<file path="config.mk">
export PLATFORM = asap7
export DESIGN_NAME = fifo_wr_arbiter_flat
export DESIGN_NICKNAME = d
export VERILOG_FILES = /design/src/rtl/fifo_arb_pkg.sv /design/src/rtl/fifo_wr_arbiter_if.sv /design/src/rtl/fifo_rr_select.sv /design/src/rtl/fifo_wr_arbiter.sv /design/src/flat_wrapper.sv
export SDC_FILE = /design/constraint.sdc
export NUM_CORES = 1
export LEC_CHECK = 0
export BUFFER_PORTS_ARGS = -buffer_cell BUFx2_ASAP7_75t_R
export CORE_MARGIN = 2
export CORE_UTILIZATION = 30
export CORNER = TC
export DETAILED_ROUTE_END_ITERATION = 16
export GPL_TIMING_DRIVEN = 0
export SYNTH_ARGS = -nofsm -noshare
export SYNTH_HDL_FRONTEND = slang
export SYNTH_SLANG_ARGS = --single-unit
</file>
<file path="constraint.sdc">
# times in ps, capacitances in fF
create_clock -name clk -period 350 [get_ports clk]
set_clock_uncertainty 10 [all_clocks]
set_input_delay 87.5 -clock clk [delete_from_list [all_inputs] [get_ports clk]]
set_output_delay 87.5 -clock clk [all_outputs]
set_load 1 [all_outputs]
</file>
<file path="src/rtl/fifo_arb_pkg.sv">
// Shared types for the FIFO write arbiter: FSM state encoding and the
// beat-counter width.
package fifo_arb_pkg;

  typedef enum logic [0:0] {
    IDLE  = 1'b0,
    BURST = 1'b1
  } state_t;

  // Width of the per-grant beat counter; MAX_BURST must fit in it.
  localparam int BEAT_W = 4;

endpackage

</file>
<file path="src/rtl/fifo_wr_arbiter_if.sv">
// Bus bundle between the requesters, the FIFO write port and the arbiter.
//
// Handshake: requester i transfers one beat in every cycle where
// req_valid[i] && req_ready[i]. req_ready is combinational from req_valid
// and fifo_full, and is high only for the current owner on cycles where
// fifo_wr_en is high, so a beat is accepted exactly when it is written.
// A requester should hold valid and data stable until accepted; dropping
// valid while owning the grant gives the grant up.
interface fifo_wr_arbiter_if #(
  parameter int DATA_WIDTH = 8,
  parameter int DEPTH      = 16,
  parameter int NUM_REQ    = 4
);
  import fifo_arb_pkg::*;

  localparam int CNT_W = $clog2(DEPTH) + 1;
  localparam int ID_W  = $clog2(NUM_REQ);

  logic [NUM_REQ-1:0]                 req_valid;
  logic [NUM_REQ-1:0][DATA_WIDTH-1:0] req_data;
  logic [NUM_REQ-1:0]                 req_ready;
  logic                               fifo_full;
  logic [CNT_W-1:0]                   fifo_count;
  logic                               fifo_wr_en;
  logic [DATA_WIDTH-1:0]              fifo_wr_data;
  logic [ID_W-1:0]                    grant_id;
  logic                               busy;
  state_t                             dbg_state;

  // Arbiter side.
  modport slave (
    input  req_valid, req_data, fifo_full, fifo_count,
    output req_ready, fifo_wr_en, fifo_wr_data, grant_id, busy, dbg_state
  );

  // Requester / FIFO / environment side.
  modport master (
    output req_valid, req_data, fifo_full, fifo_count,
    input  req_ready, fifo_wr_en, fifo_wr_data, grant_id, busy, dbg_state
  );

endinterface

</file>
<file path="src/rtl/fifo_rr_select.sv">
// Round-robin winner picker: scans the request vector starting at ptr_i,
// wrapping NUM_REQ-1 -> 0, and returns the first requester found.
module fifo_rr_select #(
  parameter  int NUM_REQ = 4,
  localparam int ID_W    = $clog2(NUM_REQ)
) (
  input  logic [NUM_REQ-1:0] req_i,
  input  logic [ID_W-1:0]    ptr_i,
  output logic [ID_W-1:0]    winner_o,
  output logic               any_o
);

  localparam int SW = ID_W + 1;

  logic [SW-1:0]   sum;
  logic [ID_W-1:0] cand;

  // Scan from the farthest offset down so the nearest requester wins last.
  always_comb begin
    winner_o = '0;
    any_o    = |req_i;
    sum      = '0;
    cand     = '0;
    for (int i = NUM_REQ - 1; i >= 0; i--) begin
      sum = {1'b0, ptr_i} + SW'(i);
      if (sum >= SW'(NUM_REQ)) sum = sum - SW'(NUM_REQ);
      cand = sum[ID_W-1:0];
      if (req_i[cand]) winner_o = cand;
    end
  end

endmodule

</file>
<file path="src/rtl/fifo_wr_arbiter.sv">
// Multi-requester FIFO write arbiter. A round-robin winner owns the FIFO
// write port for up to MAX_BURST beats, stalls while the FIFO is full and
// loses the grant as soon as it drops valid.
// Optional statistics (per-requester beat counters, peak occupancy) are
// built when FIFO_WR_ARBITER_STATS_EN is defined.
module fifo_wr_arbiter
  import fifo_arb_pkg::*;
#(
  parameter int DATA_WIDTH = 8,
  parameter int DEPTH      = 16,
  parameter int NUM_REQ    = 4,
  parameter int MAX_BURST  = 4
) (
  input  logic clk,
  input  logic rst_n,
  fifo_wr_arbiter_if.slave bus
`ifdef FIFO_WR_ARBITER_STATS_EN
  ,
  output logic [NUM_REQ-1:0][15:0]      stat_beats,
  output logic [$clog2(DEPTH):0]        stat_peak
`endif
);

  localparam int              ID_W     = $clog2(NUM_REQ);
  localparam logic [BEAT_W-1:0] BEAT_MAX = BEAT_W'(MAX_BURST);
  localparam logic [ID_W-1:0] LAST_ID  = ID_W'(NUM_REQ - 1);

  state_t            state_q, state_d;
  logic [ID_W-1:0]   grant_q, grant_d;
  logic [ID_W-1:0]   rr_ptr_q, rr_ptr_d;
  logic [BEAT_W-1:0] beats_q, beats_d;
  logic [ID_W-1:0]   winner;
  logic [ID_W-1:0]   next_ptr;
  logic              any_req;
  logic              own_valid;
  logic              wr_en;

  fifo_rr_select #(.NUM_REQ(NUM_REQ)) u_rr_select (
    .req_i    (bus.req_valid),
    .ptr_i    (rr_ptr_q),
    .winner_o (winner),
    .any_o    (any_req)
  );

  // Next-state logic: arbitrate in IDLE, count beats and decide exit in BURST.
  always_comb begin
    state_d   = state_q;
    grant_d   = grant_q;
    rr_ptr_d  = rr_ptr_q;
    beats_d   = beats_q;
    own_valid = bus.req_valid[grant_q];
    next_ptr  = (grant_q == LAST_ID) ? '0 : grant_q + ID_W'(1);
    wr_en     = (state_q == BURST) && own_valid && !bus.fifo_full;
    case (state_q)
      IDLE: begin
        if (any_req && !bus.fifo_full) begin
          grant_d = winner;
          beats_d = '0;
          state_d = BURST;
        end
      end
      BURST: begin
        if (!own_valid) begin
          // Owner gave up: grant is lost, next arbitration starts after it.
          state_d  = IDLE;
          rr_ptr_d = next_ptr;
        end else if (wr_en) begin
          beats_d = beats_q + BEAT_W'(1);
          if (beats_d == BEAT_MAX) begin
            state_d  = IDLE;
            rr_ptr_d = next_ptr;
          end
        end
        // Full with valid owner: everything holds.
      end
      default: state_d = IDLE;
    endcase
  end

  // Output decode: only the owner is ready, and only when a write happens.
  always_comb begin
    bus.fifo_wr_en   = wr_en;
    bus.req_ready    = '0;
    if (wr_en) bus.req_ready[grant_q] = 1'b1;
    bus.fifo_wr_data = (state_q == BURST) ? bus.req_data[grant_q] : '0;
    bus.grant_id     = grant_q;
    bus.busy         = (state_q == BURST);
    bus.dbg_state    = state_q;
  end

  // FSM, grant, round-robin pointer and beat counter registers.
  always_ff @(posedge clk or negedge rst_n) begin
    if (!rst_n) begin
      state_q  <= IDLE;
      grant_q  <= '0;
      rr_ptr_q <= '0;
      beats_q  <= '0;
    end else begin
      state_q  <= state_d;
      grant_q  <= grant_d;
      rr_ptr_q <= rr_ptr_d;
      beats_q  <= beats_d;
    end
  end

`ifdef FIFO_WR_ARBITER_STATS_EN
  logic [NUM_REQ-1:0][15:0] stat_beats_q, stat_beats_d;
  logic [$clog2(DEPTH):0]   stat_peak_q, stat_peak_d;

  // Saturating accepted-beat counters and running peak of FIFO occupancy.
  always_comb begin
    stat_beats_d = stat_beats_q;
    if (wr_en && (stat_beats_q[grant_q] != 16'hFFFF))
      stat_beats_d[grant_q] = stat_beats_q[grant_q] + 16'd1;
    stat_peak_d = (bus.fifo_count > stat_peak_q) ? bus.fifo_count : stat_peak_q;
  end

  // Statistics registers.
  always_ff @(posedge clk or negedge rst_n) begin
    if (!rst_n) begin
      stat_beats_q <= '0;
      stat_peak_q  <= '0;
    end else begin
      stat_beats_q <= stat_beats_d;
      stat_peak_q  <= stat_peak_d;
    end
  end

  assign stat_beats = stat_beats_q;
  assign stat_peak  = stat_peak_q;
`else
  // Occupancy only feeds the statistics; it never gates writes.
  logic unused_fifo_count;
  assign unused_fifo_count = ^bus.fifo_count;
`endif

endmodule
</file>
<file path="src/flat_wrapper.sv">
// flat-port wrapper written by rule: the top's interface ports become plain ports
module fifo_wr_arbiter_flat import fifo_arb_pkg::*;
#(
  parameter int DATA_WIDTH = 8,
  parameter int DEPTH      = 16,
  parameter int NUM_REQ    = 4,
  parameter int MAX_BURST  = 4
)
  (clk, rst_n, bus_req_valid, bus_req_data, bus_fifo_full, bus_fifo_count, bus_req_ready, bus_fifo_wr_en, bus_fifo_wr_data, bus_grant_id, bus_busy, bus_dbg_state);
  fifo_wr_arbiter_if #(.DATA_WIDTH(DATA_WIDTH), .DEPTH(DEPTH), .NUM_REQ(NUM_REQ)) bus_i ();
  input  logic clk;
  input  logic rst_n;
  input wire logic [$bits(bus_i.req_valid)-1:0] bus_req_valid;
  input wire logic [$bits(bus_i.req_data)-1:0] bus_req_data;
  input wire logic [$bits(bus_i.fifo_full)-1:0] bus_fifo_full;
  input wire logic [$bits(bus_i.fifo_count)-1:0] bus_fifo_count;
  output wire logic [$bits(bus_i.req_ready)-1:0] bus_req_ready;
  output wire logic [$bits(bus_i.fifo_wr_en)-1:0] bus_fifo_wr_en;
  output wire logic [$bits(bus_i.fifo_wr_data)-1:0] bus_fifo_wr_data;
  output wire logic [$bits(bus_i.grant_id)-1:0] bus_grant_id;
  output wire logic [$bits(bus_i.busy)-1:0] bus_busy;
  output wire logic [$bits(bus_i.dbg_state)-1:0] bus_dbg_state;
  assign bus_i.req_valid = bus_req_valid;
  assign bus_i.req_data = bus_req_data;
  assign bus_i.fifo_full = bus_fifo_full;
  assign bus_i.fifo_count = bus_fifo_count;
  assign bus_req_ready = bus_i.req_ready;
  assign bus_fifo_wr_en = bus_i.fifo_wr_en;
  assign bus_fifo_wr_data = bus_i.fifo_wr_data;
  assign bus_grant_id = bus_i.grant_id;
  assign bus_busy = bus_i.busy;
  assign bus_dbg_state = bus_i.dbg_state;
  fifo_wr_arbiter #(.DATA_WIDTH(DATA_WIDTH), .DEPTH(DEPTH), .NUM_REQ(NUM_REQ), .MAX_BURST(MAX_BURST)) u_core (.clk(clk), .rst_n(rst_n), .bus(bus_i));
endmodule
</file>
---- Yosys cells after proc, flatten, opt, wreduce, memory -nomap -nowiden ----
Cells that the tools add are included.
storage, ports and cells
  bits in registers ....................... 9
  bits of input ports ..................... 44
  output and inout bits ................... 17
  logic and storage cells ................. 77
cells by class
  add/subtract/negate cells ............... 9
  magnitude comparators ................... 10
  eq/ne operators ......................... 7
  muxes and demuxes ....................... 37
  bitwise operators ....................... 1
  reductions and logical operators ........ 9
operators by type and width
  operator                                                                             number
  2-bit two-way mux                                                                    12
  8-bit binary-select mux with 2-bit select                                            1
  4-bit two-way mux                                                                    4
  8-bit two-way mux                                                                    2
  2-bit by 3-bit less-than comparator with 1-bit output, second input constant         5
  1-bit binary-select mux with 2-bit select                                            5
  1-bit two-way mux                                                                    10
  3-bit greater-or-equal comparator, second input constant                             3
  2-bit != test, second input constant                                                 4
  4-bit case mux with 2 select lines                                                   1
  2-bit by 1-bit subtractor with 2-bit output, second input constant                   4
  2-bit by 2-bit adder with 3-bit output, second input constant                        2
  3-bit AND reduction                                                                  2
  4-bit by 1-bit adder with 4-bit output, second input constant                        1
  4-bit by 3-bit equality test with 1-bit output, second input constant                1
  1-bit logical AND                                                                    4
  4-bit OR reduction                                                                   1
  2-bit by 1-bit adder with 3-bit output, second input constant                        1
  2-bit by 3-bit greater-or-equal comparator with 1-bit output, second input constant  1
  2-bit by 1-bit adder with 2-bit output, second input constant                        1
  1-bit demux with 2-bit select                                                        1
  2-bit equality test, second input constant                                           1
  2-bit by 1-bit greater-or-equal comparator with 1-bit output, second input constant  1
  2-bit by 1-bit != test with 1-bit output, second input constant                      1
  4 further kinds                                                                      4

---- Longest topological paths before layout ----
Gate-level depths: netlist of the first run.
  depth after elaboration ................. 9
  mapped depth ............................ 7
  depth with buffers taken out ............ 6

---- By module ----
Synthesis of the first run repeated with hierarchy kept, for this count alone.
unflattened totals
  cells, all modules ...................... 144
  area, all modules ....................... 16.082 µm²
modules (own cells, without submodules)
  module           times used  cells each  area an instance (µm²)  seq. area each (µm²)
  fifo_wr_arbiter  1           130         14.799                  3.412
  fifo_rr_select   1           14          1.283                   0.000

---- Worst setup path before layout of the first run ----
No wires, ideal clock.
  path kind ............................... flip-flop to output port
  start point ............................. register u_core.grant_q[0] (netlist: u_core.bus.grant_id[0])
  end point ............................... output bus_fifo_wr_data[0]
  arrival ................................. 213.2 ps
  required time ........................... 252.5 ps
  slack ................................... 39.2 ps
  stages on the path, launching flop included .. 6
  path buffers ............................ 2
  cells stage by stage .................... DFFASRHQNx1 > BUFx2 > BUFx2 > AND2x2 > AO21x1 > OA211x2
between the ends
  cells in the longest elaborated chain, start to end .. 3
ends and longest elaborated chain
  what                                       line                    RTL
  start, declared                            fifo_wr_arbiter.sv:29   logic [ID_W-1:0] grant_q, grant_d;
  start signal, assigned                     fifo_wr_arbiter.sv:100  grant_q <= grant_d;
  8-bit binary-select mux with 2-bit select  fifo_wr_arbiter.sv:85   bus.fifo_wr_data = (state_q == BURST) ? bus.req_data[grant_q] : '0;
  8-bit two-way mux (not written as such)    fifo_wr_arbiter.sv:85
  8-bit two-way mux                          fifo_wr_arbiter.sv:85
  end, declared                              flat_wrapper.sv:19      output wire logic [$bits(bus_i.fifo_wr_data)-1:0] bus_fifo_wr_data;
Every way passes these cells. The select of a mux whose other input is x is not followed.

---- Final worst setup path of the first run ----
  start point ............................. register u_core.grant_q[0] (netlist: u_core.bus.grant_id[0])
  end point ............................... output bus_fifo_wr_data[2]
Same word-level chain as after synthesis.

==> results of run 1 <==
## where the power goes
part / switching (mW) / total (mW) / internal, mW / leakage (nW)
Clock: 0.0112 / 0.0227 / 0.0116 / 0.273
Combinational: 0.107 / 0.249 / 0.143 / 15.1
Sequential: 0.0134 / 0.0566 / 0.0432 / 1.48
Total: 0.131 / 0.329 / 0.198 / 16.9
## layout by cell type, fill, tap and decap left out
cell type    netlist  final
INVx1              8      8
AOI22x1            1      1
AND2x4             1      3
OA21x2             3      3
NAND2x1            2      2
AOI21x1            2      2
AND2x2            20     18
BUFx6f             1      2
OAI21x1            4      4
OR4x1              2      2
XOR2x2             1      1
AO211x2            1      1
AO21x1            22     22
DFFASRHQNx1        9      9
OR2x2              9      9
TIEHIx1            1      9
BUFx3              0      9
INVx4              1      1
AO21x2             1      1
OR4x2              1      1
NOR2x1             3      3
OA211x2           13     13
OR3x1              4      4
AND3x1             8      8
BUFx2              7     60
## worst max-delay path, cell delays in order, from the launching register on
cell and delay, ps:
DFFASRHQNx1 72, BUFx3 29, BUFx6f 17, AND2x4 17
AO21x1 20, OR2x2 22, OA211x2 36, BUFx3 20
## area by class of cell
class | count | area [um2] | area share [%]
multi-input cells | 98 | 9.70 | 46.6
repair buffers | 59 | 4.45 | 21.4
flip-flops and latches | 9 | 3.41 | 16.4
well taps | 48 | 1.40 | 6.73
plain buffers | 8 | 0.714 | 3.44
inverters | 9 | 0.437 | 2.10
tie cells | 9 | 0.394 | 1.89
clock buffers | 4 | 0.292 | 1.40
## cell families after synthesis
group / count (synthesis) / share of synthesized area [%]
DFF: 9 / 24.1
other: 1 / 0.310
AOI/OAI and AO/OA: 47 / 34.9
xor gates and xnor gates: 1 / 1.14
and+or+nand+nor: 50 / 31.8
buffers and inverters: 17 / 7.74
## sequential cells by signal, indices dropped and copies added (netlist names)
signal               cells
u_core.beats_q           4
u_core.bus.busy          1
u_core.bus.grant_id      2
u_core.rr_ptr_q          2
## per-layer routing
metal | wire, um | global-route usage, % | vias up
M1 | - | - | 569
M2 | 155 | 8.40 | 768
M3 | 219 | 9.03 | 88
M4 | 29 | 1.59 | 43
M5 | 57 | 3.68 | 0
M6 | 0 | 0 | 0
M7 | 0 | 0 | -
## metrics by stage
step | hold WS (ps) | power, mW | util (%) | setup TNS (ps)
floorplan | 56.3 | 0.233 | - | 0
global placement | 64.8 | 0.288 | 45.1 | 0
detailed placement | 66.7 | 0.290 | 45.1 | 0
CTS | 33.9 | 0.326 | 46.8 | -149
global route | 32.7 | 0.343 | 47.2 | -236
finish | 32.5 | 0.329 | 47.2 | -145
## repair_timing
| action | CTS | global route |
|---|---|---|
| pin swaps | 1 | 3 |
| setup endpoints to repair | 11 | 10 |
| endpoints found under the hold margin | 0 | 0 |
| setup buffers | 4 | 0 |
| gates resized for setup | 6 | 3 |
## worst max path at each step
stage | from | depth (start not counted) | slack, ps | endpoint
final | u_core.bus.grant_id[0]$_DFFE_PN0P_ | 7 | -19 | bus_fifo_wr_data[2]
after global routing | u_core.bus.grant_id[0]$_DFFE_PN0P_ | 6 | -29 | bus_fifo_wr_data[3]
after CTS | u_core.bus.grant_id[0]$_DFFE_PN0P_ | 7 | -20 | bus_fifo_wr_data[5]
after detailed placement | u_core.bus.grant_id[0]$_DFFE_PN0P_ | 6 | 5 | bus_fifo_wr_data[1]
after global placement | u_core.bus.grant_id[0]$_DFFE_PN0P_ | 6 | 5 | bus_fifo_wr_data[6]
after floorplan | u_core.bus.grant_id[0]$_DFFE_PN0P_ | 5 | 39 | bus_fifo_wr_data[0]
==> impl_metrics.yaml, run 1 <==
clock_network:
  holdBufCountCts: 0
  cts_buffers: 3
  root_buffer: "BUFx2"
  clkSinkCount: 9
  clk_pin_slew_ps: 20
  clkLatencyLatePin_ps: 39
  htree_num_levels: 1
  cts.path.max_buffers: 2
  cts_tree: "built"
die:
  die_x_um: 10.9
  die-height_um: 10.9
  core_um2: 44.1
  rows: 24
  die-area_um2: 118
  pin_count: 61
  start_util_pct: 32.0
logic_synthesis:
  async_reset_ff_share_pct: 100
  post-synth-top-area-cell: "DFFASRHQNx1"
  synth.top_cell.area_share_pct: 24.1
  synth.most_common_cell: "AO21x1"
  synth_cell_type_count: 24
  seq_area_frac_synth_pct: 24.1
  avgSynthCellArea_um2: 0.113
  ys_seq_elements: 9
  synth_cells: 125
  synth_area_um2: 14.1
  synthTopCellsByCount: "AO21x1 (22), AND2x2 (20), OA211x2 (13)"
  yosys-top-cells-area: "DFFASRHQNx1 (24%), AO21x1 (14%), AND2x2 (12%)"
  ys.flop_type: "DFFASRHQNx1"
  yosys_warnings: 1
setup_path:
  end_kind: "primary output"
  cp_max_fo: 4
  cp_data_required_time_ps: 253
  startpoint_type: "flip-flop"
  r2r_start: "u_core.bus.grant_id[0]$_DFFE_PN0P_"
  rrSetupSlack_ps: 76
  ff2ff_path_depth: 7
  rr_endpoint: "u_core.beats_q[3]$_DFFE_PN0P_"
  crit_type: "flip-flop to primary output"
  cp.arrival_ps: 272
global_routing:
  track_usage_pct: 4.63
  grt_max_degree: 12
  grt_pass1_vias: 1445
  grt_pass1_wl_um: 710
  grt_overflow: 0
timing:
  finalSetupViolCount: 8
  drv_slew: 0
  timing.final.crit_share_pct: 106
  relSlewSlack_pct: 79.8
  rsz0062_at_grt: "yes"
  layout_setup_ws_ps: -19.4
  max_slew.worst_pin.slew_ps: 64.6
  timing.fmax_mhz: 2710
  timing.final.crit_period_ps: 369
  hold_viol_final: 0
outcome:
  violations: "setup timing"
  status: "finished with violations"
placement:
  dpl_cell_area_um2: 19.9
  globalplace.congestion: 0.518
  hpwlAfterDp_um: 385
  place_ws_ps: 4.76
  dp.cells: 236
  io_buffers: 55
route:
  dr_total_vias: 1468
  ant_nets: 0
  drt_iter0_drc: 28
  wl_um: 461
  dr.pass1.iters: 2
  drc_errors: 0
  viasPerCell: 6.02
  wl_per_cell_um: 1.89
cells_and_area:
  n_antenna_cell: 0
  drive_gt1_share_pct: 62.2
  fill_cells: 244
  syn2layout_area_growth_pct: 47.2
  stdcell_area_um2: 20.8
  final_nets: 241
  stdcell_count: 244
hold_path:
  hold_path_class: "input port to async pin"
power_and_ir_drop:
  p_per_area_mw_per_mm2: 15800
  leakagePower_nw: 16.9
  irDropWorstVdd_mv: 2.76
run:
  cap_violations: 0
Note: power is estimated with default switching activity, not from simulation.
==> run 2, diff against run 1 <==
--- a/config.mk
+++ b/config.mk
@@ -5,12 +5,13 @@
 export SDC_FILE = /design/constraint.sdc
 export NUM_CORES = 1
 export LEC_CHECK = 0
-export BUFFER_PORTS_ARGS = -buffer_cell BUFx2_ASAP7_75t_R
+export BUFFER_PORTS_ARGS = -buffer_cell BUFx4_ASAP7_75t_R
 export CORE_MARGIN = 2
 export CORE_UTILIZATION = 30
 export CORNER = TC
 export DETAILED_ROUTE_END_ITERATION = 16
 export GPL_TIMING_DRIVEN = 0
+export SETUP_SLACK_MARGIN = 20.0
 export SYNTH_ARGS = -nofsm -noshare
 export SYNTH_HDL_FRONTEND = slang
 export SYNTH_SLANG_ARGS = --single-unit
==> run 2 against run 1 <==
Net effect: the run still ends with setup timing unresolved; combinational power increased by 24%; sequential cell count unchanged; utilization increased by 7.0 points; total power increased by 21%; critical endpoint is now bus_fifo_wr_data[1]; largest cell class unchanged; largest power group unchanged; highest routed layer unchanged.
==> impl_metrics.yaml, run 2 (same netlist as run 1, synthesis figures left out) <==
cells_and_area:
  final_common_cell: "BUFx4"
  largest_register_ffs: 4
  final_cell_mix: "BUFx4 (44), AO21x1 (22), AND2x2 (15)"
  top_register: "u_core.beats_q"
  drive_gt1_share_pct: 64.0
  syn2layout_area_growth_pct: 69.0
  n_antenna_cell: 0
  final_nets: 248
setup_path:
  end_kind: "primary output"
  startpoint_type: "flip-flop"
  cp_data_required_time_ps: 253
  critPathMaxStageDelay_ps: 82
  r2r_start: "u_core.bus.grant_id[0]$_DFFE_PN0P_"
  cp-startpoint: "u_core.bus.grant_id[0]$_DFFE_PN0P_"
  rr_endpoint: "u_core.beats_q[3]$_DFFE_PN0P_"
  crit_type: "flip-flop to primary output"
  rrSetupSlack_ps: 71
  ff2ff_path_depth: 7
  cp.arrival_ps: 282
  cp_max_fo: 6
  critical-path-slowest-cell: "DFFASRHQNx1"
  path_cells: "BUFx3 -> AND2x4 -> AO21x1 -> OR2x2 -> OA211x2 -> BUFx6f"
outcome:
  violations: "setup timing"
  status: "finished with violations"
clock_network:
  clk_pin_slew_ps: 20
  cts_buffers: 3
  root_buffer: "BUFx2"
  cts.path.max_buffers: 2
  holdBufCountCts: 0
  cts_tree: "built"
  htree_num_levels: 1
  clkLatencyLatePin_ps: 40
  clkSinkCount: 9
timing:
  hold_viol_final: 0
  finalSetupViolCount: 8
  timing.final.crit_period_ps: 379
  relSlewSlack_pct: 79.3
  hold_slack_ps: 34.0
  max_slew.worst_pin.slew_ps: 66.4
  drv_slew: 0
  timing.final.crit_share_pct: 108
  layout_setup_ws_ps: -29.1
  timing.fmax_mhz: 2640
  rsz0062_at_grt: "yes"
placement:
  io_buffers: 55
  hpwlAfterDp_um: 403
  globalplace.congestion: 0.528
  place_ws_ps: -4.29
global_routing:
  track_usage_pct: 4.81
  grt_overflow: 0
  grt_max_degree: 12
  grt_pass1_wl_um: 744
  grt_pass1_vias: 1478
die:
  die-area_um2: 118
  die-height_um: 10.9
  rows: 24
  start_util_pct: 32.0
  core_um2: 44.1
  die_x_um: 10.9
  pin_count: 61
route:
  wl_um: 485
  viasPerCell: 5.88
  dr_total_vias: 1476
  drt_iter0_drc: 21
  drc_errors: 0
  dr.pass1.iters: 2
  ant_nets: 0
  wl_per_cell_um: 1.93
power_and_ir_drop:
  leakagePower_nw: 22.6
  p_per_area_mw_per_mm2: 16700
  irDropWorstVdd_mv: 2.63
run:
  cap_violations: 0
hold_path:
  hold_path_class: "input port to async pin"
-- run 2: cell types whose count changed in the layout (fill, tap and decap cells not counted), moves of 2 or more --
| cell | delta |
|---|---|
| BUFx2 | -53 |
| BUFx6f | +12 |
| BUFx4 | +44 |
| AND2x4 | +3 |
| BUFx4f | +2 |
| AND2x2 | -3 |
-- run 2: through the flow --
step / cells / setup TNS, ps / total power, mW / area, um2 / utilization, %
2_1_floorplan: 133 / 0 / 0.233 / 14.5 / -
3_3_place_gp: 236 / -19.7 / 0.309 / 21.5 / 48.7
3_5_place_dp: 236 / -28.5 / 0.311 / 21.5 / 48.7
4_1_cts: 250 / -193 / 0.397 / 23.7 / 53.8
5_1_grt: 251 / -262 / 0.414 / 23.9 / 54.2
6_report: 251 / -197 / 0.399 / 23.9 / 54.2
-- run 2: worst max-delay path by stage --
| stage | to | slack, ps | depth (start not counted) |
|---|---|---|---|
| CTS | bus_fifo_wr_data[0] | -28 | 6 |
| global placement | bus_fifo_wr_data[3] | -3 | 6 |
| detailed placement | bus_fifo_wr_data[6] | -4 | 6 |
| floorplan | bus_fifo_wr_data[0] | 39 | 5 |
| global route | bus_fifo_wr_data[4] | -37 | 6 |
| finish | bus_fifo_wr_data[1] | -29 | 6 |
-- run 2: cell type report --
type / count / area [um2]
Tie cell: 9 / 0.394
Multi-Input combinational cell: 98 / 9.87
Tap cell: 48 / 1.40
Sequential cell: 9 / 3.41
Clock buffer: 4 / 0.423
Fill cell: 262 / 20.2
Timing Repair Buffer: 66 / 7.04
Inverter: 9 / 0.452
Buffer: 8 / 0.889
-- run 2: worst max-delay path: cells and delay by family (launching register included) --
kind	cells	cell delay, ps
simple gates	2	44
buf+inv	2	56
compound gates	2	59
flops	1	82
-- run 2: what timing repair did --
item,CTS,global route
setup buffers,8,1
gates cloned,2,0
resized for setup,36,3
pin swaps,10,1
endpoints found under the setup margin,14,13
-- run 2: metal layers --
metal  vias up  wire [um]  GRT usage (%)  share of wire [%]
M1         583          -              -                  -
M2         739        149           8.52                 31
M3         109        243           9.92                 50
M4          45         44           1.96                9.1
M5           0         47           3.03                9.7
M6           0          0              0                  0
M7           -          0              0                  0
-- run 2: power by group --
part	total (mW)	internal, mW	leakage [nW]	switching [mW]
Clock	0.0320	0.0207	0.512	0.0114
Combinational	0.308	0.191	20.6	0.117
Sequential	0.0583	0.0432	1.48	0.0151
==> run 3, diff against run 2 <==
--- a/config.mk
+++ b/config.mk
@@ -6,11 +6,14 @@
 export NUM_CORES = 1
 export LEC_CHECK = 0
 export BUFFER_PORTS_ARGS = -buffer_cell BUFx4_ASAP7_75t_R
+export CELL_PAD_IN_SITES_DETAIL_PLACEMENT = 2
+export CELL_PAD_IN_SITES_GLOBAL_PLACEMENT = 2
 export CORE_MARGIN = 2
-export CORE_UTILIZATION = 30
+export CORE_UTILIZATION = 26
 export CORNER = TC
 export DETAILED_ROUTE_END_ITERATION = 16
 export GPL_TIMING_DRIVEN = 0
+export PLACE_DENSITY = 0.92
 export SETUP_SLACK_MARGIN = 20.0
 export SYNTH_ARGS = -nofsm -noshare
 export SYNTH_HDL_FRONTEND = slang
==> run 3 against run 2 <==
Net effect: the flow still finishes with violations (setup timing); routed wire length grew 22%; highest routed layer unchanged; largest cell class unchanged; worst hold slack lost 0.40 ps; fmax down 0.50%; die area is 9.6% higher; critical path depth is the same; sequential power barely moved; critical endpoint is now bus_fifo_wr_data[0]; clock power barely moved; via count is 3.9% higher; largest power group unchanged; combinational power up 4%; sequential cell count did not move; register-to-register slack lost 9 ps; non-clock buffer count did not move.
==> impl_metrics.yaml, run 3 (same netlist as run 1, synthesis figures left out) <==
clock_network:
  root_buffer: "BUFx2"
  cts.path.max_buffers: 2
  clk_pin_slew_ps: 21
  clkLatencyLatePin_ps: 40
  clkSinkCount: 9
  cts_tree: "built"
  holdBufCountCts: 0
  htree_num_levels: 1
  cts_buffers: 3
timing:
  timing.final.crit_period_ps: 381
  max_slew.worst_pin.slew_ps: 69.0
  timing.fmax_mhz: 2620
  finalSetupViolCount: 8
  layout_setup_ws_ps: -31.0
  finalSetupTns_ps: -205
  relSlewSlack_pct: 78.4
  drv_slew: 0
  hold_viol_final: 0
  timing.final.crit_share_pct: 109
  rsz0062_at_grt: "yes"
outcome:
  status: "finished with violations"
  violations: "setup timing"
cells_and_area:
  top_register: "u_core.beats_q"
  final_common_cell: "BUFx4"
  drive_gt1_share_pct: 64.0
  largest_register_ffs: 4
  syn2layout_area_growth_pct: 71.3
  n_antenna_cell: 0
  final_cell_mix: "BUFx4 (42), AO21x1 (22), AND2x2 (14)"
  final_nets: 248
  stdcell_count: 255
  finalCoreUtilization_pct: 47.3
setup_path:
  crit_type: "flip-flop to primary output"
  cp_data_required_time_ps: 253
  cp_max_fo: 6
  startpoint_type: "flip-flop"
  cp.arrival_ps: 283
  end_kind: "primary output"
route:
  m2Wirelength_um: 206
  drt_iter0_drc: 73
  ant_nets: 0
  drc_errors: 0
  dr.pass1.iters: 3
  wl_m3_um: 295
  wl_per_cell_um: 2.32
  viasPerCell: 6.02
  wl_m4_um: 33
  wl_um: 591
  dr_total_vias: 1534
die:
  die_x_um: 11.4
  rows: 26
  die-area_um2: 129
  pin_count: 61
  die-height_um: 11.4
  start_util_pct: 27.6
  core_um2: 51.2
placement:
  dp.cells: 240
  hpwlAfterDp_um: 467
  place_ws_ps: -6.54
  io_buffers: 55
  globalplace.congestion: 0.560
power_and_ir_drop:
  p_per_area_mw_per_mm2: 17000
  irDropWorstVdd_mv: 2.39
  combinationalPowerShare_pct: 78.0
  pwr-share-seq_pct: 14.2
  p_clk_share_pct: 7.8
  p_sw_share_pct: 36.9
  p_switching_mw: 0.152
  leakagePower_nw: 23.0
  p_int_mw: 0.259
global_routing:
  grt_pass1_wl_um: 898
  grt_overflow: 0
  grt_max_degree: 12
  track_usage_pct: 5.61
  grt_pass1_vias: 1611
hold_path:
  hold_path_class: "input port to async pin"
run:
  cap_violations: 0
-- run 3: layout make-up --
cell class / count / area, um2
Buffer: 8 / 1.01
Clock buffer: 4 / 0.423
Fill cell: 358 / 27.0
Inverter: 9 / 0.452
Multi-Input combinational cell: 98 / 9.93
Sequential cell: 9 / 3.41
Tap cell: 52 / 1.52
Tie cell: 9 / 0.394
Timing Repair Buffer: 66 / 7.07
-- run 3: power groups by stage --
stage	combinational (mW)	sequential (mW)	clock, mW
2_1_floorplan	0.177	0.0560	0
3_3_place_gp	0.251	0.0577	0
3_5_place_dp	0.257	0.0585	0
4_1_cts	0.306	0.0588	0.0323
5_1_grt	0.332	0.0597	0.0336
6_report	0.320	0.0581	0.0321
-- run 3: final timing paths --
| check | startpoint | to | slack [ps] | cells after the start |
|---|---|---|---|---|
| max in group asynchronous | rst_n | u_core.beats_q[1]$_DFFE_PN0P_ | 280 | 1 |
| hold reg to reg | u_core.beats_q[3]$_DFFE_PN0P_ | u_core.beats_q[3]$_DFFE_PN0P_ | 68 | 2 |
| min in group clk | u_core.beats_q[3]$_DFFE_PN0P_ | u_core.beats_q[3]$_DFFE_PN0P_ | 68 | 2 |
| hold / removal | rst_n | u_core.bus.grant_id[1]$_DFFE_PN0P_ | 34 | 1 |
| setup / recovery | u_core.bus.grant_id[0]$_DFFE_PN0P_ | bus_fifo_wr_data[0] | -31 | 6 |
| setup reg to reg | u_core.bus.grant_id[0]$_DFFE_PN0P_ | u_core.rr_ptr_q[1]$_DFFE_PN0P_ | 62 | 8 |
-- run 3: per-layer routing --
layer / part of all wire (%) / up-vias / global-route usage, %
M1: - / 583 / -
M2: 35 / 824 / 10.8
M3: 50 / 83 / 11.7
M4: 5.6 / 44 / 1.33
M5: 9.3 / 0 / 3.36
M6: 0 / 0 / 0
M7: 0 / - / 0
-- run 3: repair_timing --
| action | in CTS | in global routing |
|---|---|---|
| endpoints found under the setup margin | 14 | 13 |
| pin swaps | 11 | 2 |
| setup buffers | 6 | 3 |
| resized for setup | 38 | 5 |
| cloned | 2 | 0 |
-- run 3: worst max-delay path, cell delays in order (launching register included) --
cell and delay [ps]:
DFFASRHQNx1 81, BUFx3 37, AND2x2 22, AO21x1 24, OR2x2 23, OA211x2 36, BUFx6f 19
-- run 3: per-stage QoR --
| step | hold slack, ps | cell area [um2] | total power, mW |
|---|---|---|---|
| global route | 31.5 | 24.2 | 0.426 |
| CTS | 33.5 | 23.7 | 0.397 |
| finish | 33.6 | 24.2 | 0.410 |
| floorplan | 56.3 | 14.5 | 0.233 |
| detailed placement | 68.6 | 21.6 | 0.315 |
| global placement | 64.8 | 21.6 | 0.309 |
